File: src/rtl/cache_assoc_wb.sv
// cache_assoc_wb: 2-way set-associative write-back, write-allocate cache, one word per line.
// Optional CACHE_STATS_EN adds saturating hit_count/miss_count outputs.
module cache_assoc_wb #(
  parameter int DATA_W = 8,
  parameter int IDX_W = 2,
  parameter int TAG_W = 3,
  localparam int ADDR_W = TAG_W + IDX_W,
  localparam int SETS = 2 ** IDX_W
) (
  input  logic              clock,
  input  logic              reset,
  input  logic              cpu_req,
  input  logic              cpu_wren,
  input  logic [ADDR_W-1:0] cpu_addr,
  input  logic [DATA_W-1:0] cpu_wdata,
  output logic              cpu_ready,
  output logic              cpu_done,
  output logic [DATA_W-1:0] cpu_rdata,
  output logic              hit,
  output logic              writeBack,
  output logic              mem_req,
  output logic              mem_we,
  output logic [ADDR_W-1:0] mem_addr,
  output logic [DATA_W-1:0] mem_wdata,
  input  logic              mem_ack,
  input  logic [DATA_W-1:0] mem_rdata
`ifdef CACHE_STATS_EN
  ,
  output logic [15:0]       hit_count,
  output logic [15:0]       miss_count
`endif
);
  typedef enum logic [2:0] {IDLE, LOOKUP, WRITEBACK, REFILL, RESP} state_t;
  state_t state, nxt;
  logic [SETS-1:0] valid [2];
  logic [SETS-1:0] dirty [2];
  logic [TAG_W-1:0] tags [2][SETS];
  logic [DATA_W-1:0] data [2][SETS];
  logic [SETS-1:0] lru;
  logic r_wren, hit_r, wb_r, way;
  logic [ADDR_W-1:0] r_addr;
  logic [DATA_W-1:0] r_wdata;
  logic [IDX_W-1:0] idx;
  logic [TAG_W-1:0] tg;
  logic h0, h1, hit_any, vic, vic_dirty, wr_line, wr_way;
  assign idx = r_addr[IDX_W-1:0];
  assign tg = r_addr[ADDR_W-1:IDX_W];
  assign h0 = valid[0][idx] && tags[0][idx] == tg;
  assign h1 = valid[1][idx] && tags[1][idx] == tg;
  assign hit_any = h0 || h1;
  assign vic = !valid[0][idx] ? 1'b0 : !valid[1][idx] ? 1'b1 : lru[idx];
  assign vic_dirty = valid[vic][idx] && dirty[vic][idx];
  assign wr_way = state == LOOKUP ? (hit_any ? h1 : vic) : way;
  assign cpu_ready = state == IDLE && !reset;
  assign cpu_done = state == RESP;
  assign hit = cpu_done && hit_r;
  assign writeBack = cpu_done && wb_r;
  assign mem_req = state == WRITEBACK || state == REFILL;
  assign mem_we = state == WRITEBACK;
  always_ff @(posedge clock)
    state <= reset ? IDLE : nxt;
  always_comb begin
    nxt = state;
    wr_line = 1'b0;
    unique case (state)
      IDLE: nxt = cpu_req ? LOOKUP : IDLE;
      LOOKUP: begin
        nxt = hit_any ? RESP : vic_dirty ? WRITEBACK : r_wren ? RESP : REFILL;
        wr_line = r_wren && (hit_any || !vic_dirty);
      end
      WRITEBACK: begin
        nxt = mem_ack ? (r_wren ? RESP : REFILL) : WRITEBACK;
        wr_line = mem_ack && r_wren;
      end
      REFILL: begin
        nxt = mem_ack ? RESP : REFILL;
        wr_line = mem_ack;
      end
      default: nxt = IDLE;
    endcase
  end
  always_ff @(posedge clock) begin
    if (reset) begin
      valid[0] <= '0;
      valid[1] <= '0;
      dirty[0] <= '0;
      dirty[1] <= '0;
      lru <= '0;
      r_wren <= 1'b0;
      r_addr <= '0;
      r_wdata <= '0;
      hit_r <= 1'b0;
      wb_r <= 1'b0;
      way <= 1'b0;
      cpu_rdata <= '0;
      mem_addr <= '0;
      mem_wdata <= '0;
    end else begin
      if (cpu_req && cpu_ready) begin
        r_wren <= cpu_wren;
        r_addr <= cpu_addr;
        r_wdata <= cpu_wdata;
      end
      if (state == LOOKUP) begin
        hit_r <= hit_any;
        wb_r <= !hit_any && vic_dirty;
        way <= wr_way;
        if (hit_any && !r_wren) cpu_rdata <= data[h1][idx];
        if (!hit_any) begin
          mem_addr <= vic_dirty ? {tags[vic][idx], idx} : r_addr;
          mem_wdata <= data[vic][idx];
        end
      end
      // a dirty victim goes out first, then the refill targets the request address
      if (state == WRITEBACK && mem_ack) mem_addr <= r_addr;
      if (state == REFILL && mem_ack) cpu_rdata <= mem_rdata;
      if (wr_line) begin
        valid[wr_way][idx] <= 1'b1;
        dirty[wr_way][idx] <= state != REFILL;
        tags[wr_way][idx] <= tg;
        data[wr_way][idx] <= state == REFILL ? mem_rdata : r_wdata;
      end
      if (state == RESP) lru[idx] <= ~way;
    end
  end
`ifdef CACHE_STATS_EN
  always_ff @(posedge clock) begin
    if (reset) begin
      hit_count <= '0;
      miss_count <= '0;
    end else if (state == RESP) begin
      if (hit_r && hit_count != 16'hFFFF) hit_count <= hit_count + 16'd1;
      if (!hit_r && miss_count != 16'hFFFF) miss_count <= miss_count + 16'd1;
    end
  end
`endif
endmodule

File: config.mk
export PLATFORM = ihp-sg13g2
export DESIGN_NAME = cache_assoc_wb
export DESIGN_NICKNAME = d
export VERILOG_FILES = /design/src/rtl/cache_assoc_wb.sv
export SDC_FILE = /design/constraint.sdc
export NUM_CORES = 1
export LEC_CHECK = 0
export BUFFER_PORTS_ARGS = -buffer_cell sg13g2_buf_2
export CORE_MARGIN = 22
export CORE_UTILIZATION = 50
export CTS_CLUSTER_DIAMETER = 30
export DETAILED_ROUTE_END_ITERATION = 10
export GPL_TIMING_DRIVEN = 0
export PLACE_DENSITY = 0.78
export SYNTH_ARGS = -nofsm -noshare
export SYNTH_HDL_FRONTEND = slang
export SYNTH_SLANG_ARGS = --single-unit
export TNS_END_PERCENT = 1
File: constraint.sdc
create_clock -name clock -period 2 [get_ports clock]
set_input_delay 0.2 -clock clock [delete_from_list [all_inputs] [get_ports clock]]
set_output_delay 0.2 -clock clock [all_outputs]
set_load 0.01 [all_outputs]
=== Yosys cells after proc, flatten, opt, wreduce, memory -nomap -nowiden ===
Memories as Yosys holds them, arrays and structs flattened.
Index checks and enable logic that the tools add are counted.

* Register bits after elaboration: 45
* Bits in writable memories: 104
* Input bits: 26
* Memories: 4

* Magnitude comparators: 4
* Eq/ne operators: 8
* Multiplexer cells: 65
* Bitwise operators: 3
* Reduce and logical (&&, ||, !) cells: 31

{| class="wikitable"
|+ Memories
! name !! depth !! width !! rd ports !! clocked after Yosys merged registers in !! write ports !! RTL line !! RTL
|-
| data || 2 || 32 || 2 || 0 || 1 || 38 || <nowiki>logic [DATA_W-1:0] data [2][SETS];</nowiki>
|-
| tags || 2 || 12 || 3 || 0 || 1 || 37 || <nowiki>logic [TAG_W-1:0] tags [2][SETS];</nowiki>
|-
| dirty || 2 || 4 || 1 || 0 || 2 || 36 || <nowiki>logic [SETS-1:0] dirty [2];</nowiki>
|-
| valid || 2 || 4 || 3 || 0 || 2 || 35 || <nowiki>logic [SETS-1:0] valid [2];</nowiki>
|}

{| class="wikitable"
|+ Operators with widths
! operator !! number
|-
| 8-bit two-way mux || 9
|-
| 3-bit two-way mux || 12
|-
| 8-bit binary-select mux with 2-bit select || 2
|-
| 32-bit two-way mux || 1
|-
| 4-bit two-way mux || 5
|-
| 5-bit two-way mux || 4
|-
| 3-bit binary-select mux with 2-bit select || 3
|-
| 1-bit two-way mux || 17
|-
| 8-bit demux with 2-bit select || 1
|-
| 1-bit logical AND || 15
|-
| 12-bit two-way mux || 1
|-
| 3-bit case mux with 4 select lines || 1
|-
| 1-bit binary-select mux with 2-bit select || 5
|-
| 4-bit OR reduction || 2
|-
| 3-bit demux with 2-bit select || 1
|-
| 3-bit by 2-bit == test with 1-bit output, second input constant || 2
|-
| 3-bit == test || 2
|-
| 2-bit AND reduction || 3
|-
| 2-bit nonzero test || 3
|-
| 4-bit bitwise mux || 1
|-
| 1-bit zero test || 4
|-
| 3-bit by 1-bit == test with 1-bit output, second input constant || 1
|-
| 3-bit == test, second input constant || 1
|-
| 3-bit greater-or-equal comparator, second input constant || 1
|-
| 11 further kinds || 14
|}

=== Longest topological paths before layout ===
Gate-level depths: netlist of run 1.
An unclocked memory read counts as a cell.

* Word-level depth: 17
* Mapped depth: 12

=== Worst setup path after synthesis of run 1 ===
No wires, ideal clock.

* Kind: reg-to-reg
* Start point: reg r_addr[1]
* End point: mem dirty[0][1] (netlist bit)
* Data arrival time: 1.660 ns
* Required time: 1.877 ns
* Setup slack: 0.217 ns
* Stages on the path, launching flop included: 12
* Cell sequence: dfrbpq_1 > buf_16 > buf_16 > mux4_1 > xnor2_1 > nand4_1 > and4_1 > or3_1 > buf_4 > nor3_2 > buf_8 > mux2_1

{| class="wikitable"
|+ RTL lines
! item !! RTL line !! RTL
|-
| start: declaration || 41 || <nowiki>logic [ADDR_W-1:0] r_addr;</nowiki>
|-
| start signal: assignment || 101 || <nowiki>r_addr <= cpu_addr;</nowiki>
|-
| end: declaration || 36 ||
|}

=== Final worst setup path of run 1 ===
* Start point: reg r_addr[0]
* End point: mem data[0][0] (netlist bit)

* Longest elaborated chain between the ends: 15

{| class="wikitable"
|+ RTL lines
! item !! RTL line !! RTL
|-
| 1-bit binary-select mux with 2-bit select, on equally long branches || 51, 49 ||
|-
| 1-bit two-way mux, on equally long branches || 51, 49 ||
|-
| 1-bit two-way mux (2 in series) || 51 || <nowiki>assign vic = !valid[0][idx] ? 1'b0 : !valid[1][idx] ? 1'b1 : lru[idx];</nowiki>
|-
| memory 2 x 4 bit, on equally long branches || - ||
|-
| 1-bit binary-select mux with 2-bit select || 52 || <nowiki>assign vic_dirty = valid[vic][idx] && dirty[vic][idx];</nowiki>
|-
| 1-bit two-way mux (not written as such) || 52 ||
|-
| 1-bit logical AND || 52 ||
|-
| 1-bit zero test || 69 || <nowiki>wr_line = r_wren && (hit_any || !vic_dirty);</nowiki>
|-
| 1-bit logical OR || 69 ||
|-
| 1-bit logical AND || 69 ||
|-
| 1-bit case mux with 3 select lines || 65 || <nowiki>unique case (state)</nowiki>
|-
| 1-bit two-way mux || 117 || <nowiki>if (wr_line) begin</nowiki>
|-
| 1-bit two-way mux || 83 || <nowiki>if (reset) begin</nowiki>
|-
| 32-bit two-way mux || 121 || <nowiki>data[wr_way][idx] <= state == REFILL ? mem_rdata : r_wdata;</nowiki>
|-
| end: declaration || 38 ||
|}

Several ways; a longest one is shown, not always the timed one. The select of a mux whose other input is x is not followed.

==> results_dict.tcl, run 1 <==
set metrics [dict create \
    insertion_delay_ns 0.37 \
    finalCriticalPeriod_ns 2.08 \
    viasPerCell 6.03 \
    worst_slew_pin_slew_ns 0.479 \
    vias 5513 \
    synth.most_common_cell "dfrbpq_1" \
    io_buffers 50 \
    drtPass1Iterations 5 \
    io_pins 53 \
    antenna_found_initial 0 \
    arrival_ns 2.33 \
    drc 0 \
    first_iter_violations 339 \
    totalWireLength_microns 29000 \
    netlist_top_cells_area "dfrbpq_1 54%, mux2_1 18%, mux4_1 7.9%" \
    synth-main-ff-cell "dfrbpq_1" \
    gp_congestion 0.460 \
    die_area_sq_um 43200 \
    grt_pass1_wl_microns 41800 \
    path_cells "buf_8, buf_16, buf_16, mux4_1, xnor2_1, nand4_1, and4_1, or3_1, buf_8, nor3_2, buf_1, mux2_1" \
    cts_max_level 5 \
    grt_start_max_net_pins 17 \
    start_kind "flip-flop" \
    top_layer "Metal5" \
    cts_root_buf "buf_8" \
    ys_ff_latch 149 \
    slew_violations 0 \
    ant_nets 0 \
    worstSetupPathType "reg2reg" \
    ff_latch_area_sq_um 7300 \
    drv_fanout 1 \
    wl_metal3_microns 12100 \
    fin_util_pct 66.5 \
    p_leak_nw 716 \
    whs_ns 0.0176 \
    fmax_ghz 0.481 \
    clock_skew_ns 0.00933 \
    hold_violations 0 \
    clock_path_buffers 3 \
    cp_slowest_cell "mux4_1" \
    ir_worst_vdd_mv 4.39 \
    core_sq_um 26600 \
    p_per_area_nw_per_um2 521 \
    setup_viol 48 \
    violations "fanout limit, setup timing" \
    place.detailed.hpwl_microns 20200 \
    end_kind "flip-flop" \
    fillCellCount 1120 \
    rsz0062_at_grt "yes" \
    post-place-ws_ns -0.732 \
    clkTransAtPathRegs_ns 0.03 \
    fin_tns_setup_ns -1.58 \
    yosysWarnings 1 \
    slew_headroom_pct 80.9 \
    antennaDiodeCount 0 \
    die_x_microns 208 \
    ys_types 32 \
    synth_top_area_share_pct 54.3 \
    synth_seq_area_share_pct 54.3 \
    n_tap_cell 0 \
    worst_slack_ns -0.0789 \
    status "finished with violations" \
    cpPeakStageDelay_ns 0.24 \
    wire_per_inst_microns 31.7 \
    yosys.area.top_type "dfrbpq_1" \
    row_count 43 \
    synth_cells 594 \
    cts_tree "done" \
    power_w 0.00923 \
    cts_buffers 49 \
    timing.final.crit_share_pct 104 \
    fin_nets 932 \
    synthTopCellsByCount "149 x dfrbpq_1, 132 x mux2_1, 47 x nand2_1" \
    die_height_microns 208 \
    critical_path_peak_fanout 7 \
    initial_core_util_pct 50.5 \
    synth.avg_cell_area_sq_um 22.6 \
    hp-class "in2reg" \
    overflow 0 \
    max_cap_viol_count 0 \
    route.metal4.wl_microns 1130 \
    cts_num_sinks 149 \
    critPathRequiredTime_ns 2.25 \
    grt_usage_pct 8.79 \
    drive_gt1_share_pct 17.7 \
    syn_area_sq_um 13400 \
    grt_pass1_vias 5688 \
    metal2_length_microns 15800 \
    areaGrowthSynthToFinish_pct 31.8 \
    multi_input_area_sq_um 5460 \
]
==> where the power goes <==
group | internal (W) | total, W | switching, W
Combinational | 0.000677 | 0.00132 | 0.000639
Clock | 0.00239 | 0.00344 | 0.00105
Sequential | 0.00438 | 0.00447 | 0.0000892
Total | 0.00744 | 0.00923 | 0.00178
==> cell families (layout without fill, tap and decap cells) <==
logic type / Yosys count / after routing / share of synthesized area, %
AO/OA/AOI/OAI: 53 / 53 / 3.83
XOR/XNOR: 6 / 6 / 0.648
buffers and inverters: 67 / 240 / 5.19
flip-flops: 149 / 149 / 54.3
multiplexers: 160 / 160 / 25.8
other: 1 / 149 / 0.0540
AND/OR/NAND/NOR: 158 / 158 / 10.2
==> registers in the layout, indices dropped and copies added (netlist names) <==
| signal | count |
|---|---|
| r_addr | 5 |
| cpu_rdata | 8 |
| mem_addr | 5 |
| tags | 24 |
| r_wdata | 8 |
| dirty | 8 |
| data | 64 |
| hit_r | 1 |
| valid | 8 |
| lru | 4 |
| mem_wdata | 8 |
| state | 3 |
| way | 1 |
| r_wren | 1 |
| wb_r | 1 |
==> placed cells by master, fill, tap and decap left out, types with 14 or more instances in the layout <==
cell	instances
tiehi	149
dfrbpq_1	147
mux2_1	132
buf_1	64
buf_2	64
buf_8	51
nand2_1	46
buf_16	29
mux4_1	28
a21oi_1	27
nor2_1	24
inv_1	20
nand3_1	16
nand2b_1	14
==> stage by stage <==
| step | cell area [sq um] | cells |
|---|---|---|
| 3_3_place_gp | 15000 | 792 |
| 6_report | 17700 | 915 |
| 2_1_floorplan | 14500 | 742 |
| 3_5_place_dp | 15200 | 827 |
| 4_1_cts | 17500 | 908 |
| 5_1_grt | 17700 | 915 |
==> cell type report <==
| type | instances | area share (%) |
|---|---|---|
| flip-flops and latches | 149 | 41.2 |
| multi-input cells | 377 | 30.8 |
| repair buffers | 116 | 8.76 |
| clock buffers | 49 | 8.50 |
| tie cells | 149 | 6.11 |
| plain buffers | 55 | 3.94 |
| clock inverters | 11 | 0.338 |
| inverters | 9 | 0.277 |
==> worst max-delay path: cells and delay by family (launching register included) <==
kind | cells | cell delay [ns]
buf+inv | 5 | 0.53
flops | 1 | 0.19
simple gates | 4 | 0.69
mux | 2 | 0.43
xor+xnor | 1 | 0.10
==> layer usage <==
metal	global-route usage, %	vias up
Metal2	22.9	2611
Metal5	0	-
Metal1	-	2740
Metal4	0.250	2
Metal3	13.1	160
==> repair_timing <==
action / CTS / global route
setup endpoints to repair: 132 / 107
hold buffers: 7 / 1
setup buffers: 18 / 7
endpoints found under the hold margin: 7 / 1
pin swaps: 9 / 10
gates resized for setup: 62 / 20
==> path summary, 6_finish.rpt <==
check,end,slack [ns],startpoint,depth (start not counted)
setup reg to reg,data[0][0],-0.08,r_addr[0],12
hold / removal,r_wdata[2],0.02,cpu_wdata[2],3
setup / recovery,data[0][0],-0.08,r_addr[0],12
hold reg to reg,valid[1][0],0.29,valid[1][0],2
Note: power is estimated with default switching activity, not from simulation.
==> run 2, diff against run 1 <==
--- a/config.mk
+++ b/config.mk
@@ -5,13 +5,13 @@
 export SDC_FILE = /design/constraint.sdc
 export NUM_CORES = 1
 export LEC_CHECK = 0
-export BUFFER_PORTS_ARGS = -buffer_cell sg13g2_buf_2
 export CORE_MARGIN = 22
 export CORE_UTILIZATION = 50
 export CTS_CLUSTER_DIAMETER = 30
 export DETAILED_ROUTE_END_ITERATION = 10
+export DONT_BUFFER_PORTS = 1
 export GPL_TIMING_DRIVEN = 0
-export PLACE_DENSITY = 0.78
+export PLACE_DENSITY = 0.76
 export SYNTH_ARGS = -nofsm -noshare
 export SYNTH_HDL_FRONTEND = slang
 export SYNTH_SLANG_ARGS = --single-unit
==> results_dict.tcl, run 2 (synthesis gave the netlist of run 1 again) <==
set metrics [dict create \
    clkTransAtPathRegs_ns 0.03 \
    instances_no_fill 884 \
    p_leak_nw 725 \
    largest_register_ffs 64 \
    clock_skew_ns 0.00699 \
    die_area_sq_um 43200 \
    post-place-ws_ns -0.704 \
    clock_path_buffers 3 \
    hold_violations 0 \
    cts_num_sinks 149 \
    cts_max_level 5 \
    end_kind "flip-flop" \
    critical_path_peak_fanout 8 \
    die_height_microns 208 \
    insertion_delay_ns 0.37 \
    worst_slack_ns -0.0742 \
    whs_ns 0.0354 \
    fmax_ghz 0.482 \
    dpl-instance-area_sq_um 14800 \
    grt_pass1_vias 5785 \
    status "finished with violations" \
    largest_register "data" \
    ant_nets 0 \
    grt_pass1_wl_microns 44600 \
    row_count 43 \
    rsz0062_at_grt "yes" \
    core_sq_um 26600 \
    ir_worst_vdd_mv 3.49 \
    final_common_cell "tiehi" \
    worst_slew_pin_slew_ns 0.581 \
    io_buffers 0 \
    timing.final.crit_share_pct 104 \
    finalCriticalPeriod_ns 2.07 \
    setup_viol 47 \
    cts_tree "done" \
    cts_buffers 49 \
    initial_core_util_pct 50.5 \
    overflow 0 \
    drtPass1Iterations 5 \
    start_kind "flip-flop" \
    placed_cells 777 \
    wire_per_inst_microns 36.3 \
    final_cell_mix "149 x tiehi, 148 x dfrbpq_1, 132 x mux2_1" \
    drv_fanout 1 \
    final_cell_area_sq_um 17600 \
    die_x_microns 208 \
    drc 0 \
    fin_tns_setup_ns -1.37 \
    antenna_found_initial 0 \
    io_pins 53 \
    n_tap_cell 0 \
    top_regs "data: 64 flops, tags: 24 flops" \
    arrival_ns 2.31 \
    slew_headroom_pct 76.8 \
    hp-class "in2reg" \
    critPathRequiredTime_ns 2.24 \
    gp_congestion 0.473 \
    place.detailed.hpwl_microns 21200 \
    viasPerCell 6.60 \
    antennaDiodeCount 0 \
    drive_gt1_share_pct 14.6 \
    cts_root_buf "buf_8" \
    areaGrowthSynthToFinish_pct 31.2 \
    first_iter_violations 467 \
    vias 5833 \
    max_cap_viol_count 0 \
    grt_usage_pct 9.42 \
    p_per_area_nw_per_um2 528 \
    violations "fanout limit, setup timing" \
    worstSetupPathType "reg2reg" \
    fin_nets 901 \
    slew_violations 0 \
    grt_start_max_net_pins 17 \
    totalWireLength_microns 32100 \
]
==> run 2: layer usage <==
metal / vias to the layer above / wire [microns] / GRT usage, %
Metal2: 2852 / 17000 / 24.9
Metal5: - / 0 / 0
Metal4: 0 / 2290 / 0.510
Metal1: 2675 / - / -
Metal3: 306 / 12800 / 13.6
==> run 2: power breakdown <==
part	internal [W]	switching, W
logic	0.000681	0.000651
registers	0.00438	0.000120
clock network	0.00239	0.00108
total	0.00745	0.00185
==> run 2: repair_timing <==
action,CTS,global route
hold buffers,19,0
endpoints found under the setup margin,132,114
pin swaps,11,20
setup buffers,25,8
gates resized for setup,63,46
gates cloned,0,0
hold endpoints to repair,19,0
==> run 2: path summary, 6_finish.rpt <==
check                                   from            to  slack, ns  cells past startpoint
worst min register to register    r_wdata[0]    r_wdata[0]       0.31                      2
worst max-delay path               r_addr[1]    data[0][7]      -0.07                     13
worst max register to register     r_addr[1]    data[0][7]      -0.07                     13
worst min-delay path            mem_rdata[7]  cpu_rdata[7]       0.04                      2
==> run 2: metrics by stage <==
step                total power (W)  util [%]
global placement            0.00554      54.5
global route                0.00953      66.3
CTS                         0.00915      64.7
finish                      0.00930      66.3
floorplan                   0.00532         -
detailed placement          0.00563      55.5
==> run 2: layout make-up <==
class / instances / area [sq um]
Fill cell: 1103 / 8970
Buffer: 53 / 738
Multi-Input combinational cell: 377 / 5530
Clock inverter: 11 / 59.9
Tie cell: 149 / 1080
Timing Repair Buffer: 87 / 1360
Inverter: 9 / 49.0
Clock buffer: 49 / 1500
Sequential cell: 149 / 7300
==> run 2: worst max-delay path, stage by stage, from the launching register on <==
cell and delay (ns):
dfrbpq_2 0.23, buf_16 0.09, buf_16 0.07, buf_1 0.07, mux4_1 0.20, xnor2_1 0.11
nand4_1 0.20, and4_2 0.18, or3_1 0.17, buf_8 0.09, nor3_2 0.14, buf_8 0.13
buf_16 0.08, mux2_1 0.18
==> run 3, diff against run 2 <==
--- a/config.mk
+++ b/config.mk
@@ -6,12 +6,12 @@
 export NUM_CORES = 1
 export LEC_CHECK = 0
 export CORE_MARGIN = 22
-export CORE_UTILIZATION = 50
+export CORE_UTILIZATION = 62
 export CTS_CLUSTER_DIAMETER = 30
 export DETAILED_ROUTE_END_ITERATION = 10
 export DONT_BUFFER_PORTS = 1
 export GPL_TIMING_DRIVEN = 0
-export PLACE_DENSITY = 0.76
+export PLACE_DENSITY = 0.9
 export SYNTH_ARGS = -nofsm -noshare
 export SYNTH_HDL_FRONTEND = slang
 export SYNTH_SLANG_ARGS = --single-unit
==> results_dict.tcl, run 3 (synthesis gave the netlist of run 1 again) <==
set metrics [dict create \
    status "finished with violations" \
    violations "fanout limit, setup timing" \
    drc 0 \
    vias 6979 \
    arrival_ns 2.67 \
    final_common_cell "tiehi" \
    timing.final.crit_share_pct 121 \
    pwr-share-seq_pct 47.1 \
    drv_fanout 1 \
    start_kind "flip-flop" \
    dpl-instance-area_sq_um 14800 \
    worstSetupPathType "reg2reg" \
    switching_share_pct 22.8 \
    whs_ns 0.0342 \
    totalWireLength_microns 44500 \
    critPathRequiredTime_ns 2.25 \
    viasPerCell 7.91 \
    max_cap_viol_count 0 \
    power_w 0.00962 \
    setup_viol 128 \
    areaGrowthSynthToFinish_pct 29.2 \
    fin_nets 899 \
    grt_pass1_vias 6584 \
    clkTransAtPathRegs_ns 0.03 \
    worst_slew_pin_slew_ns 0.650 \
    rr_startpoint "r_addr[0]" \
    worstHoldStart "mem_rdata[3]" \
    largest_register "data" \
    p_int_w 0.00742 \
    initial_core_util_pct 63.7 \
    power_frac_clock_pct 37.6 \
    rsz0062_at_grt "yes" \
    critical_path_peak_fanout 8 \
    cts_tree "done" \
    hold_violations 0 \
    end_kind "flip-flop" \
    io_buffers 0 \
    io_pins 53 \
    fmax_ghz 0.412 \
    p_comb_share_pct 15.3 \
    grt_start_max_net_pins 17 \
    worst_slack_ns -0.428 \
    top_regs "data: 64 flops, tags: 24 flops" \
    r2r_end "dirty[0][3]" \
    grt_usage_pct 15.1 \
    die_x_microns 191 \
    gp_congestion 0.507 \
    final_cell_mix "149 x tiehi, 148 x dfrbpq_1, 132 x mux2_1" \
    p_leak_nw 424 \
    row_count 38 \
    rr_worst_depth 12 \
    ir_worst_vdd_mv 9.72 \
    slew_headroom_pct 74.1 \
    cts_num_sinks 149 \
    insertion_delay_ns 0.38 \
    n_tap_cell 0 \
    cts_max_level 5 \
    overflow 0 \
    die_height_microns 191 \
    cts_root_buf "buf_8" \
    fin_tns_setup_ns -37.88 \
    antennaDiodeCount 0 \
    p_per_area_nw_per_um2 554 \
    drive_gt1_share_pct 14.1 \
    antenna_found_initial 0 \
    wire_per_inst_microns 50.5 \
    switching_power_w 0.00220 \
    largest_register_ffs 64 \
    first_iter_violations 825 \
    drtPass1Iterations 5 \
    slew_violations 0 \
    die_area_sq_um 36600 \
    core_sq_um 21100 \
    ff2ff_setup_slack_ns -0.43 \
    final_cell_area_sq_um 17400 \
    cts_buffers 49 \
    clock_skew_ns 0.00966 \
    ant_nets 0 \
    finalCriticalPeriod_ns 2.43 \
    grt_pass1_wl_microns 58900 \
    place.detailed.hpwl_microns 21200 \
    hold_end "cpu_rdata[3]" \
    holdPathStages 2 \
    hp-class "in2reg" \
    clock_path_buffers 3 \
]
[run 3: changes by cell type in the layout (fill, tap and decap cells not counted), moves of 2 or more]
cell / before / now
buf_16: 32 / 24
and2_1: 9 / 11
dlygate4sd3_1: 19 / 15
buf_4: 5 / 11
nor2_2: 6 / 2
buf_8: 48 / 51
buf_2: 13 / 15
and2_2: 2 / 0
nor2_1: 20 / 24
[run 3: worst max path at each step]
stage	start	endpoint	slack, ns	cells after the start
2_1_floorplan	r_addr[1]	dirty[0][1]	0.22	11
3_3_place_gp	r_addr[1]	data[0][18]	-0.08	11
3_5_place_dp	r_addr[1]	tags[0][8]	-0.82	13
4_1_cts	r_addr[1]	tags[0][8]	-0.09	14
5_1_grt	r_addr[0]	dirty[0][3]	-0.42	12
6_report	r_addr[0]	dirty[0][3]	-0.43	12
[run 3: through the flow]
| step | util, % | instances | worst slack (ns) |
|---|---|---|---|
| after global placement | 68.8 | 742 | -0.0790 |
| after global routing | 82.2 | 882 | -0.416 |
| after floorplan | - | 742 | 0.217 |
| after detailed placement | 70.0 | 777 | -0.817 |
| final | 82.2 | 882 | -0.428 |
| after CTS | 81.8 | 876 | -0.0902 |
[run 3: routing by layer]
metal	track usage [%]	vias up	wire length [microns]
Metal5	0.0672	-	244
Metal3	19.5	867	16400
Metal2	38.4	3388	19200
Metal1	-	2678	-
Metal4	5.46	46	8630
[run 3: cell type report]
| class | count | area [sq um] |
|---|---|---|
| Clock inverter | 11 | 59.9 |
| Buffer | 56 | 697 |
| Inverter | 9 | 49.0 |
| Tie cell | 149 | 1080 |
| Clock buffer | 49 | 1500 |
| Multi-Input combinational cell | 377 | 5510 |
| Timing Repair Buffer | 82 | 1150 |
| Sequential cell | 149 | 7300 |
| Fill cell | 522 | 3750 |
[run 3: what timing repair did]
action / 4_1_cts / 5_1_grt
resized for setup: 79 / 13
endpoints found under the setup margin: 132 / 129
setup buffers: 26 / 6
pin swaps: 13 / 13
hold endpoints to repair: 14 / 1
hold buffers: 14 / 1
[run 3: power groups by stage]
stage / clock network [W] / logic [W] / registers [W]
detailed placement: 0 / 0.00110 / 0.00453
floorplan: 0 / 0.000841 / 0.00448
CTS: 0.00346 / 0.00126 / 0.00451
global placement: 0 / 0.00102 / 0.00451
global route: 0.00368 / 0.00151 / 0.00454
finish: 0.00362 / 0.00147 / 0.00453
[run 3: worst max-delay path, stage by stage (launching register included)]
cell      delay, ns
dfrbpq_1       0.21
buf_8          0.10
buf_1          0.10
mux4_1         0.31
xnor2_1        0.19
nand4_1        0.29
and4_2         0.22
or3_1          0.21
buf_8          0.11
nor3_2         0.16
buf_8          0.14
buf_16         0.08
mux2_1         0.18
